**src/rtl/sobel_pkg.sv**
```systemverilog
// sobel_pkg: shared widths, pixel codes and reset threshold for the Sobel edge path
package sobel_pkg;
    localparam int SUM_W = 10;
    localparam int MAG_W = 11;
    localparam logic [15:0] PIX_WHITE = 16'hFFFF;
    localparam logic [15:0] PIX_BLACK = 16'h0000;
    localparam logic [7:0] DEF_THRESH = 8'd80;

    function automatic logic [7:0] sat_mag(input logic [MAG_W-1:0] m);
        return (m > MAG_W'(255)) ? 8'hFF : m[7:0];
    endfunction
endpackage

```
**src/rtl/sobel_grad_axis.sv**
```systemverilog
// sobel_grad_axis: two-stage weighted 1-2-1 sums of opposite window edges, then their absolute difference
module sobel_grad_axis
    import sobel_pkg::*;
#(
    parameter int DATA_W = 8
) (
    input  logic              sclk,
    input  logic              s_rst,
    input  logic [DATA_W-1:0] pos_a,
    input  logic [DATA_W-1:0] pos_b,
    input  logic [DATA_W-1:0] pos_c,
    input  logic [DATA_W-1:0] neg_a,
    input  logic [DATA_W-1:0] neg_b,
    input  logic [DATA_W-1:0] neg_c,
    output logic [SUM_W-1:0]  abs_diff
);
    logic [SUM_W-1:0] pos_sum, neg_sum;
    logic signed [SUM_W:0] diff;

    // one extra bit keeps the difference signed without wrapping
    always_comb diff = $signed({1'b0, pos_sum}) - $signed({1'b0, neg_sum});

    always_ff @(posedge sclk or posedge s_rst) begin
        if (s_rst) begin
            pos_sum  <= '0;
            neg_sum  <= '0;
            abs_diff <= '0;
        end else begin
            pos_sum  <= SUM_W'(pos_a) + SUM_W'({pos_b, 1'b0}) + SUM_W'(pos_c);
            neg_sum  <= SUM_W'(neg_a) + SUM_W'({neg_b, 1'b0}) + SUM_W'(neg_c);
            abs_diff <= diff[SUM_W] ? SUM_W'(-diff) : SUM_W'(diff);
        end
    end
endmodule

```
**src/rtl/sobel_edge_detect.sv**
```systemverilog
// sobel_edge_detect: Sobel magnitude, per-line threshold, RGB565 black/white output and per-line edge count
module sobel_edge_detect
    import sobel_pkg::*;
#(
    parameter int DATA_W = 8,
    parameter int CNT_W = 11,
    parameter logic [7:0] DEF_THRESH = sobel_pkg::DEF_THRESH
) (
    input  logic              sclk,
    input  logic              s_rst,
    input  logic [DATA_W-1:0] matrix_p11,
    input  logic [DATA_W-1:0] matrix_p12,
    input  logic [DATA_W-1:0] matrix_p13,
    input  logic [DATA_W-1:0] matrix_p21,
    input  logic [DATA_W-1:0] matrix_p22,
    input  logic [DATA_W-1:0] matrix_p23,
    input  logic [DATA_W-1:0] matrix_p31,
    input  logic [DATA_W-1:0] matrix_p32,
    input  logic [DATA_W-1:0] matrix_p33,
    input  logic              process_href,
    input  logic              process_wrreq,
    input  logic [7:0]        threshold,
    output logic              edge_href,
    output logic              edge_wrreq,
    output logic [15:0]       edge_wrdata,
    output logic [7:0]        edge_mag,
    output logic [CNT_W-1:0]  line_edge_cnt,
    output logic              line_done
);
    logic href_d1, href_d2, wrreq_d1, wrreq_d2, href_prev, edge_href_prev;
    logic [7:0] thresh_lat;
    logic [SUM_W-1:0] gx_abs, gy_abs;
    logic [MAG_W-1:0] mag;
    logic is_edge, pix_edge;
    logic [CNT_W-1:0] cnt;

    sobel_grad_axis #(.DATA_W(DATA_W)) u_gx (
        .sclk(sclk), .s_rst(s_rst),
        .pos_a(matrix_p13), .pos_b(matrix_p23), .pos_c(matrix_p33),
        .neg_a(matrix_p11), .neg_b(matrix_p21), .neg_c(matrix_p31),
        .abs_diff(gx_abs)
    );

    sobel_grad_axis #(.DATA_W(DATA_W)) u_gy (
        .sclk(sclk), .s_rst(s_rst),
        .pos_a(matrix_p31), .pos_b(matrix_p32), .pos_c(matrix_p33),
        .neg_a(matrix_p11), .neg_b(matrix_p12), .neg_c(matrix_p13),
        .abs_diff(gy_abs)
    );

    always_comb begin
        mag      = MAG_W'(gx_abs) + MAG_W'(gy_abs);
        is_edge  = mag >= {3'b0, thresh_lat};
        pix_edge = edge_wrreq & edge_wrdata[0];
    end

    always_ff @(posedge sclk or posedge s_rst) begin
        if (s_rst) begin
            href_d1     <= 1'b0;
            href_d2     <= 1'b0;
            wrreq_d1    <= 1'b0;
            wrreq_d2    <= 1'b0;
            href_prev   <= 1'b0;
            thresh_lat  <= DEF_THRESH;
            edge_href   <= 1'b0;
            edge_wrreq  <= 1'b0;
            edge_wrdata <= PIX_BLACK;
            edge_mag    <= '0;
        end else begin
            href_d1     <= process_href;
            href_d2     <= href_d1;
            wrreq_d1    <= process_wrreq;
            wrreq_d2    <= wrreq_d1;
            href_prev   <= process_href;
            thresh_lat  <= (process_href & ~href_prev) ? threshold : thresh_lat;
            edge_href   <= href_d2;
            edge_wrreq  <= wrreq_d2;
            edge_wrdata <= (href_d2 & is_edge) ? PIX_WHITE : PIX_BLACK;
            edge_mag    <= href_d2 ? sat_mag(mag) : 8'h00;
        end
    end

    // line statistics are taken on the output side so they line up with what the writer sees
    always_ff @(posedge sclk or posedge s_rst) begin
        if (s_rst) begin
            edge_href_prev <= 1'b0;
            cnt            <= '0;
            line_edge_cnt  <= '0;
            line_done      <= 1'b0;
        end else begin
            edge_href_prev <= edge_href;
            line_done      <= ~edge_href & edge_href_prev;
            if (edge_href & ~edge_href_prev)
                cnt <= CNT_W'(pix_edge);
            else if (edge_href & pix_edge & ~&cnt)
                cnt <= cnt + CNT_W'(1);
            if (~edge_href & edge_href_prev)
                line_edge_cnt <= cnt;
        end
    end
endmodule

```
**config.mk**
```make
export PLATFORM = ihp-sg13g2
export DESIGN_NAME = sobel_edge_detect
export DESIGN_NICKNAME = d
export VERILOG_FILES = /design/src/rtl/sobel_pkg.sv /design/src/rtl/sobel_grad_axis.sv /design/src/rtl/sobel_edge_detect.sv
export SDC_FILE = /design/constraint.sdc
export NUM_CORES = 1
export LEC_CHECK = 0
export ABC_AREA = 1
export BUFFER_PORTS_ARGS = -buffer_cell sg13g2_buf_2
export CAP_MARGIN = 20
export CELL_PAD_IN_SITES_DETAIL_PLACEMENT = 1
export CELL_PAD_IN_SITES_GLOBAL_PLACEMENT = 2
export CORE_MARGIN = 24
export CORE_UTILIZATION = 40
export CTS_BUF_LIST = sg13g2_buf_4
export DETAILED_ROUTE_END_ITERATION = 6
export HOLD_SLACK_MARGIN = 0.15
export PLACE_DENSITY = 0.95
export SLEW_MARGIN = 25
export SYNTH_ARGS = -nofsm -noshare
export SYNTH_HDL_FRONTEND = slang
export SYNTH_HIERARCHICAL = 1
export SYNTH_SLANG_ARGS = --single-unit
```
**constraint.sdc**
```tcl
create_clock -name sclk -period 2.44 [get_ports sclk]
set_clock_uncertainty 0.05 [all_clocks]
set_input_delay 0.488 -clock sclk [delete_from_list [all_inputs] [get_ports sclk]]
set_output_delay 0.488 -clock sclk [all_outputs]
set_load 0.02 [all_outputs]
```
==> impl_metrics.py, run 1 <==
metrics = {
    "outcome": {
        "status": "finished with violations",
        "violations": "fanout limit",
    },
    "synthesis": {
        "synth_compound_area_share_pct": 6.63,
        "synthMuxAreaShare_pct": 1.03,
        "synth_top_cell_area_share_pct": 42.4,
        "synthTopCellsByArea": "dfrbpq_1, nand2_1, xor2_1, xnor2_1, inv_1",
        "seq_area_frac_synth_pct": 42.4,
        "avgSynthCellArea_um2": 14.1,
        "synth_xor_area_share_pct": 17.4,
        "yosysWarnings": 5,
        "yosysMostFrequentCell": "nand2_1",
        "synthSimpleGateAreaFrac_pct": 26.3,
        "synth_seq_cells": 107,
        "yosysTopAreaCell": "dfrbpq_1",
        "synth_area_mm2": 0.0124,
        "synth_comb_area_leader": "simple AND/OR/NAND/NOR gates",
        "ys.flop_type": "dfrbpq_1",
        "netlist_top_cells_count": "nand2_1, inv_1, dfrbpq_1",
        "synthCells": 878,
        "netlist-cell-type-count": 28,
        "syn_nets": 962,
    },
    "timing": {
        "final.setup.tns_ns": 0,
        "period_share_pct": 68.1,
        "worst_pin_slew_ns": 0.326,
        "hold_viol_final": 0,
        "max_freq_mhz": 602,
        "setup_viol": 0,
        "drv_fanout": 1,
        "slew_headroom_pct": 87.0,
        "holdWs_ns": 0.150,
        "rsz0062_at_grt": "false",
        "fin_crit_ns": 1.66,
        "slew_violations": 0,
    },
    "global_route": {
        "track_usage_pct": 5.60,
        "antenna_found_initial": 0,
        "grt-ovfl-total": 0,
        "grt_pass1_wl_um": 33900,
        "grt_max_degree": 17,
        "grt_pass1_vias": 5923,
    },
    "clocking": {
        "htreeDepth": 4,
        "cts_tree": "done",
        "cts_buffer_depth": 2,
        "cts-resized-gates": 0,
        "cts_buffers": 17,
        "clock_sink_count": 107,
        "clk_latency_ns": 0.29,
        "postCtsSetupBuffers": 0,
        "cts_root_buf": "buf_4",
        "clk_pin_slew_ns": 0.05,
    },
    "layout": {
        "layout-drive-gt1-share_pct": 17.8,
        "seqCellArea_mm2": 0.00524,
        "multi_input_area_mm2": 0.00635,
        "syn2layout_area_growth_pct": 10.9,
        "n_antenna_cell": 0,
        "fillerInstances": 2183,
        "fin_nets": 1100,
    },
    "floorplan": {
        "taps": 0,
        "die_h_um": 224,
        "start_util_pct": 41.4,
        "die-area_mm2": 0.0501,
        "num_rows": 45,
        "chipWidth_um": 224,
        "coreArea_mm2": 0.0299,
        "ioPinCount": 122,
    },
    "drt": {
        "wl_metal2_um": 10800,
        "drcViolationCount": 0,
        "vias_per_cell": 5.17,
        "wl_metal4_um": 60,
        "routed_wirelength_um": 20700,
        "wl_per_cell_um": 20.3,
        "drt_iter0_markers": 205,
        "wl_metal3_um": 9770,
        "ant_nets": 0,
        "firstDrtPassIters": 4,
        "via_count": 5271,
    },
    "pwr": {
        "vdd_drop_max_mv": 8.87,
        "static-leakage-power_nw": 972,
        "clkPwrFrac_pct": 9.3,
        "p_sw_share_pct": 31.0,
        "switchingPower_w": 0.00203,
        "p_comb_share_pct": 41.1,
        "power_density_mw_per_mm2": 478,
        "seqPwrFrac_pct": 49.6,
        "p_int_w": 0.00453,
    },
    "min_path": {
        "holdCritPathClass": "flop to flop",
    },
    "setup_path": {
        "cp-end-kind": "flop",
        "crit_buf_inv": 1,
        "cp_max_fo": 8,
        "slowest_stage": "dfrbpq_1",
        "crit_type": "flop to flop",
        "cp_top_family": "simple AND/OR/NAND/NOR gates",
        "crit_path_frequent_cell": "nand2_2",
        "startpoint_type": "flop",
        "critPathArrivalTime_ns": 1.78,
        "max_stage_delay_ns": 0.20,
        "worstPathRequired_ns": 2.56,
        "path_cells": "nand2_2 > o21ai_1 > nand2_2 > nand2_2 > nand2_2 > nand2_2 > nand2_2 > nand2_2 > nand2_2 > nand2_2 > nand2_2 > nand3_1 > nand2_2 > nor2b_2 > nor2b_1 > nor2_2 > buf_1 > a21oi_1",
    },
    "flow_run": {
        "maxCapViolCount": 0,
    },
    "place": {
        "dp_hpwl_um": 17900,
        "port_buffers": 113,
        "place.gp.congestion": 0.568,
    },
}
layout by cell type, fill, tap and decap left out, drive strengths merged, types with 16 or more instances in the layout:
cell,n
nand2,243
buf,153
inv,124
dfrbpq,107
xor2,81
xnor2,67
nor2,45
o21ai,41
nand3,37
a21oi,34
nand2b,30
nor2b,16
what timing repair did:
| action | 4_1_cts | 5_1_grt |
|---|---|---|
| hold buffers | 1 | 0 |
| endpoints found under the setup margin | 0 | 0 |
| endpoints found under the hold margin | 1 | 0 |
final timing paths:
path,from,endpoint,slack [ns],cells past startpoint
setup / recovery,u_gy/abs_diff[0],edge_mag[5],0.78,18
hold / removal,wrreq_d1,wrreq_d2,0.15,0
setup reg to reg,u_gy/abs_diff[0],edge_mag[5],0.78,18
hold reg to reg,wrreq_d1,wrreq_d2,0.15,0
max in group asynchronous,s_rst,thresh_lat[1],1.37,4
min in group asynchronous,s_rst,u_gy/abs_diff[6],0.40,2
cell families after synthesis:
group | count (synthesis)
buffers and inverters | 137
and+or+nand+nor | 393
xor gates and xnor gates | 148
AOI/OAI and AO/OA | 86
DFF | 107
muxes | 7
area by class of cell:
cell class,count,area share [%]
clock inverters,5,0.198
repair buffers,137,8.82
flip-flops and latches,107,38.2
clock buffers,17,1.80
inverters,119,4.73
multi-input cells,634,46.3
layer usage:
metal	GRT usage [%]	part of all wire, %
Metal2	13.1	52
Metal3	9.63	47
Metal4	0	0.29
Metal5	0	0
flip-flops by register name (all words and copies together) (netlist names), 8 cells and up:
| register | flops |
|---|---|
| cnt | 11 |
| edge_mag | 8 |
| line_edge_cnt | 11 |
| thresh_lat | 8 |
| u_gx/abs_diff | 10 |
| u_gx/neg_sum | 10 |
| u_gx/pos_sum | 10 |
| u_gy/abs_diff | 10 |
| u_gy/neg_sum | 10 |
| u_gy/pos_sum | 10 |
per-stage QoR:
stage	area, µm²	total power [W]	setup WS (ns)	util [%]	cells
2_1_floorplan	12400	0.00541	0.791	-	878
3_3_place_gp	13400	0.00592	0.510	45.0	996
3_5_place_dp	13400	0.00602	0.462	45.0	996
4_1_cts	13700	0.00664	0.749	45.9	1019
5_1_grt	13700	0.00705	0.545	45.9	1019
6_report	13700	0.00656	0.779	45.9	1019
power groups by stage:
| stage | Combinational [W] | Clock, W | Sequential [W] |
|---|---|---|---|
| 4_1_cts | 0.00274 | 0.000642 | 0.00326 |
| 6_report | 0.00270 | 0.000610 | 0.00325 |
| 5_1_grt | 0.00305 | 0.000706 | 0.00329 |
| 3_5_place_dp | 0.00273 | 0 | 0.00329 |
| 2_1_floorplan | 0.00210 | 0 | 0.00331 |
| 3_3_place_gp | 0.00265 | 0 | 0.00327 |
No activity file was read; power rests on OpenSTA's default activity.
==> run 2, diff against run 1 <==
ABC_AREA = 0   (was 1)
CORE_UTILIZATION = 39   (was 40)
clock period = 1.7 ns   (was 2.44 ns; I/O delays follow)
==> impl_metrics.py, run 2 <==
metrics = {
    "outcome": {
        "status": "finished with violations",
        "violations": "fanout limit, setup timing",
    },
    "timing": {
        "slew_headroom_pct": 84.6,
        "rsz0062_at_grt": "true",
        "max_freq_mhz": 465,
        "setup_viol": 32,
        "drv_fanout": 1,
        "hold_viol_final": 0,
        "worst_pin_slew_ns": 0.386,
        "final.setup.tns_ns": -4.69,
        "worst_slack_ns": -0.451,
        "fin_crit_ns": 2.15,
        "slew_violations": 0,
        "period_share_pct": 127,
    },
    "drt": {
        "ant_nets": 0,
        "wl_metal3_um": 17000,
        "via_count": 10000,
        "vias_per_cell": 6.15,
        "wl_per_cell_um": 27.7,
        "wl_metal4_um": 3660,
        "wl_metal2_um": 24500,
        "drt_iter0_markers": 759,
        "firstDrtPassIters": 4,
        "drcViolationCount": 0,
        "routed_wirelength_um": 45200,
    },
    "synthesis": {
        "synth_top_cell_area_share_pct": 34.0,
        "avgSynthCellArea_um2": 14.1,
        "netlist-cell-type-count": 35,
        "yosysWarnings": 5,
        "yosysTopAreaCell": "dfrbpq_1",
        "synth_seq_cells": 107,
        "seq_area_frac_synth_pct": 34.0,
        "synthTopCellsByArea": "dfrbpq_1, xnor2_1, xor2_1, o21ai_1, a21oi_1",
        "ys.flop_type": "dfrbpq_1",
        "netlist_top_cells_count": "xnor2_1, dfrbpq_1, nor2_1",
        "synth_area_mm2": 0.0154,
        "yosysMostFrequentCell": "xnor2_1",
        "synthCells": 1094,
        "syn_nets": 1178,
    },
    "global_route": {
        "grt_pass1_vias": 9278,
        "grt_max_degree": 17,
        "grt_pass1_wl_um": 59800,
        "grt-ovfl-total": 0,
        "track_usage_pct": 8.12,
        "antenna_found_initial": 0,
    },
    "floorplan": {
        "coreArea_mm2": 0.0383,
        "die-area_mm2": 0.0609,
        "start_util_pct": 40.2,
        "die_h_um": 247,
        "taps": 0,
        "ioPinCount": 122,
        "chipWidth_um": 247,
        "num_rows": 51,
    },
    "setup_path": {
        "max_stage_delay_ns": 0.18,
        "startpoint_type": "input pin",
        "r2r_slack_ns": -0.24,
        "slowest_stage": "xnor2_1",
        "crit_buf_inv": 5,
        "cp_max_fo": 3,
        "crit_path_frequent_cell": "xnor2_1",
        "crit_type": "input pin to flop",
        "cp-end-kind": "flop",
        "worstPathRequired_ns": 1.81,
        "cp_top_family": "buffers and inverters",
        "critPathArrivalTime_ns": 2.26,
        "path_cells": "buf_16 > xnor2_1 > xnor2_1 > buf_2 > buf_1 > inv_1 > nand2_1 > nand4_1 > o21ai_1 > buf_2 > o21ai_1 > mux2_1 > nand4_1 > xnor2_1",
    },
    "clocking": {
        "clock_sink_count": 107,
        "cts_root_buf": "buf_4",
        "cts_buffers": 17,
        "clk_pin_slew_ns": 0.05,
        "cts_buffer_depth": 2,
        "clk_latency_ns": 0.32,
        "cts_tree": "done",
        "htreeDepth": 4,
    },
    "place": {
        "port_buffers": 113,
        "place_ws_ns": -0.540,
        "dp.cells": 1475,
        "dp_hpwl_um": 29800,
        "place.gp.congestion": 0.558,
    },
    "min_path": {
        "holdCritPathClass": "flop to flop",
    },
    "pwr": {
        "static-leakage-power_nw": 1040,
        "power_density_mw_per_mm2": 541,
        "fin_total_pwr_w": 0.0112,
        "vdd_drop_max_mv": 16.9,
    },
    "layout": {
        "stdcell_count": 1629,
        "fillerInstances": 2772,
        "n_antenna_cell": 0,
        "top_regs": "cnt (11), line_edge_cnt (11)",
        "layout-drive-gt1-share_pct": 18.5,
        "final_common_cell": "buf_1",
        "syn2layout_area_growth_pct": 34.7,
        "fin_nets": 1710,
        "final_cell_mix": "buf_1, buf_2, xnor2_1",
    },
    "flow_run": {
        "maxCapViolCount": 0,
    },
}
## run 2: cell count changes in the layout (fill, tap and decap cells not counted), sizes merged, moves of 34 or more
cell and delta:
nor2 +39, nand2 -160, and2 +38, nand4 +34, inv -56, a21oi +42, buf +433, xnor2 +51
o21ai +35
## run 2: worst paths after layout
| path | start | endpoint | cells after the start |
|---|---|---|---|
| worst min register to register | wrreq_d2 | edge_wrreq | 0 |
| worst min-delay path | wrreq_d2 | edge_wrreq | 0 |
| worst max register to register | u_gy/neg_sum[0] | u_gy/abs_diff[5] | 12 |
| min in group asynchronous | s_rst | cnt[7] | 2 |
| worst max-delay path | matrix_p31[4] | u_gx/neg_sum[8] | 14 |
| max in group asynchronous | s_rst | thresh_lat[0] | 4 |
## run 2: repair_timing
action,in CTS,in global routing
hold buffers,7,5
gates resized for setup,49,109
endpoints found under the setup margin,25,41
pin swaps,57,119
setup buffers,61,90
endpoints found under the hold margin,7,5
## run 2: metrics by stage
| step | util [%] | instance area, µm² | hold WS (ns) |
|---|---|---|---|
| after CTS | 51.1 | 19600 | 0.154 |
| final | 54.2 | 20700 | 0.151 |
| after global routing | 54.2 | 20700 | 0.155 |
| after floorplan | - | 15500 | 0.134 |
| after global placement | 48.2 | 18500 | 0.138 |
| after detailed placement | 48.2 | 18500 | 0.140 |
## run 2: power breakdown
part	total [W]	internal [W]	switching (W)
Clock	0.000906	0.000375	0.000530
Combinational	0.00571	0.00284	0.00286
Sequential	0.00461	0.00429	0.000319
Total	0.0112	0.00751	0.00371
## run 2: cell type report
cell class	count	area, µm²	share of cell area [%]
timing repair buffer	581	5380	25.9
multi-input combinational	856	9480	45.7
inverter	63	343	1.65
clock buffer	17	247	1.19
clock inverter	5	27.2	0.131
sequential	107	5270	25.4
## run 2: routing by layer
| layer | share of wire [%] | global-route usage, % |
|---|---|---|
| Metal4 | 8.1 | 0.0917 |
| Metal3 | 38 | 11.6 |
| Metal5 | 0.0066 | 0 |
| Metal2 | 54 | 21.8 |
## run 2: kinds of logic (layout without fill, tap and decap cells)
kind of cell	count (synthesis)	count (layout)	synth area share, %
DFF	107	107	34.0
xor gates and xnor gates	168	168	15.8
muxes	38	38	4.57
buffers and inverters	131	666	6.14
AOI/OAI and AO/OA	221	221	14.7
and+or+nand+nor	429	429	24.7
==> run 3, diff against run 2 <==
CORE_UTILIZATION = 30   (was 39)
PLACE_DENSITY = 0.79   (was 0.95)
==> impl_metrics.py, run 3 (same netlist as run 2, synthesis figures left out) <==
metrics = {
    "setup_path": {
        "r2r_start": "u_gx/neg_sum[0]",
        "cp_top_family": "compound AO/OA/AOI/OAI gates",
        "critPathArrivalTime_ns": 2.03,
        "startpoint_type": "flop",
        "crit_path_frequent_cell": "a221oi_1",
        "crit_type": "flop to flop",
        "r2r_slack_ns": -0.20,
        "path_cells": "nor2b_2 > a221oi_1 > or4_1 > a221oi_1 > buf_2 > o21ai_1 > a221oi_1 > o21ai_1 > nand2_2 > buf_8 > mux2_2 > xnor2_1",
        "cp_max_fo": 5,
        "r2r_end": "u_gx/abs_diff[5]",
        "slowest_stage": "or4_1",
        "rr_worst_depth": 12,
        "crit_buf_inv": 2,
        "cp-end-kind": "flop",
        "max_stage_delay_ns": 0.24,
        "worstPathRequired_ns": 1.83,
    },
    "floorplan": {
        "num_rows": 59,
        "start_util_pct": 30.5,
        "die-area_mm2": 0.0754,
        "die_h_um": 275,
        "taps": 0,
        "chipWidth_um": 275,
        "coreArea_mm2": 0.0505,
        "ioPinCount": 122,
    },
    "layout": {
        "top_regs": "cnt (11), line_edge_cnt (11)",
        "syn2layout_area_growth_pct": 33.7,
        "final_cell_area_mm2": 0.0206,
        "fillerInstances": 3784,
        "layout-drive-gt1-share_pct": 17.4,
        "final_common_cell": "buf_1",
        "final_util_pct": 40.7,
        "final_cell_mix": "buf_1, buf_2, xnor2_1",
        "stdcell_count": 1607,
        "n_antenna_cell": 0,
        "fin_nets": 1688,
    },
    "place": {
        "port_buffers": 113,
        "dp.cells": 1475,
        "placed_area_mm2": 0.0184,
        "place_ws_ns": -0.521,
        "dp_hpwl_um": 30000,
        "place.gp.congestion": 0.512,
    },
    "clocking": {
        "cts_buffer_depth": 2,
        "cts_tree": "done",
        "clk_pin_slew_ns": 0.06,
        "cts_root_buf": "buf_4",
        "clock_sink_count": 107,
        "htreeDepth": 4,
        "cts_buffers": 17,
        "clk_latency_ns": 0.31,
    },
    "pwr": {
        "p_sw_share_pct": 32.0,
        "p_comb_share_pct": 48.9,
        "vdd_drop_max_mv": 7.39,
        "switchingPower_w": 0.00344,
        "power_density_mw_per_mm2": 522,
        "seqPwrFrac_pct": 42.6,
        "static-leakage-power_nw": 1820,
        "clkPwrFrac_pct": 8.5,
        "p_int_w": 0.00731,
    },
    "timing": {
        "setup_viol": 23,
        "slew_headroom_pct": 89.2,
        "worst_slack_ns": -0.204,
        "drv_fanout": 1,
        "worst_pin_slew_ns": 0.271,
        "fin_crit_ns": 1.90,
        "final.setup.tns_ns": -2.36,
        "slew_violations": 0,
        "rsz0062_at_grt": "true",
        "hold_viol_final": 0,
        "max_freq_mhz": 525,
        "period_share_pct": 112,
    },
    "outcome": {
        "violations": "fanout limit, setup timing",
        "status": "finished with violations",
    },
    "drt": {
        "via_count": 8950,
        "drt_iter0_markers": 416,
        "ant_nets": 0,
        "vias_per_cell": 5.57,
        "drcViolationCount": 0,
        "routed_wirelength_um": 37800,
        "wl_per_cell_um": 23.5,
        "firstDrtPassIters": 4,
    },
    "global_route": {
        "track_usage_pct": 6.30,
        "grt_max_degree": 17,
        "grt_pass1_vias": 9188,
        "grt_pass1_wl_um": 57800,
        "grt-ovfl-total": 0,
        "antenna_found_initial": 0,
    },
    "min_path": {
        "hold_depth": 0,
        "whs_endpoint": "wrreq_d2",
        "hp-start": "wrreq_d1",
        "holdCritPathClass": "flop to flop",
    },
    "flow_run": {
        "maxCapViolCount": 0,
    },
}
## run 3: per-stage QoR
step,power (W),hold slack (ns)
6_report,0.0108,0.151
5_1_grt,0.0115,0.157
4_1_cts,0.0106,0.154
3_5_place_dp,0.00929,0.137
3_3_place_gp,0.00912,0.135
2_1_floorplan,0.00788,0.134
## run 3: layout make-up
| cell class | count | area, µm² | area share [%] |
|---|---|---|---|
| Timing Repair Buffer | 559 | 5260 | 25.6 |
| Sequential cell | 107 | 5260 | 25.5 |
| Clock inverter | 5 | 27.2 | 0.132 |
| Clock buffer | 17 | 247 | 1.20 |
| Multi-Input combinational cell | 856 | 9450 | 45.9 |
| Inverter | 63 | 345 | 1.67 |
## run 3: worst max-delay path by stage
stage	start	to	slack (ns)	cells after the start
4_1_cts	u_gx/pos_sum[0]	u_gx/abs_diff[5]	-0.17	11
2_1_floorplan	u_gx/neg_sum[0]	u_gx/abs_diff[8]	-0.1	12
3_3_place_gp	matrix_p31[4]	u_gx/neg_sum[8]	-0.48	12
5_1_grt	u_gx/neg_sum[0]	u_gx/abs_diff[1]	-0.31	12
3_5_place_dp	matrix_p31[0]	u_gy/pos_sum[6]	-0.52	13
6_report	u_gx/neg_sum[0]	u_gx/abs_diff[5]	-0.20	12
## run 3: worst reg2reg max path: stages, from the launching register on
cell	delay, ns
dfrbpq_2	0.19
nor2b_2	0.12
a221oi_1	0.10
or4_1	0.24
a221oi_1	0.14
buf_2	0.13
o21ai_1	0.08
a221oi_1	0.14
o21ai_1	0.16
nand2_2	0.07
buf_8	0.10
mux2_2	0.18
xnor2_1	0.11
## run 3: what timing repair did
action / 4_1_cts / 5_1_grt
gates resized for setup: 62 / 75
endpoints found under the hold margin: 7 / 6
hold buffers: 7 / 6
setup endpoints to repair: 26 / 33
setup buffers: 72 / 55
pin swaps: 73 / 122
## run 3: power groups by stage
stage                     Sequential, W  Clock [W]  Combinational (W)
after floorplan                 0.00458          0            0.00330
after global placement          0.00460          0            0.00452
after detailed placement        0.00462          0            0.00467
after CTS                       0.00457   0.000963            0.00502
after global routing            0.00463    0.00104            0.00580
final                           0.00458   0.000918            0.00525
## run 3: per-layer routing
metal / global-route usage [%] / routed length (µm) / share of wire, % / up-vias
Metal5: 0 / 0 / 0 / -
Metal4: 0.119 / 952 / 2.5 / 0
Metal3: 9.76 / 15800 / 42 / 139
Metal2: 16.0 / 21100 / 56 / 3994
Metal1: - / - / - / 4817
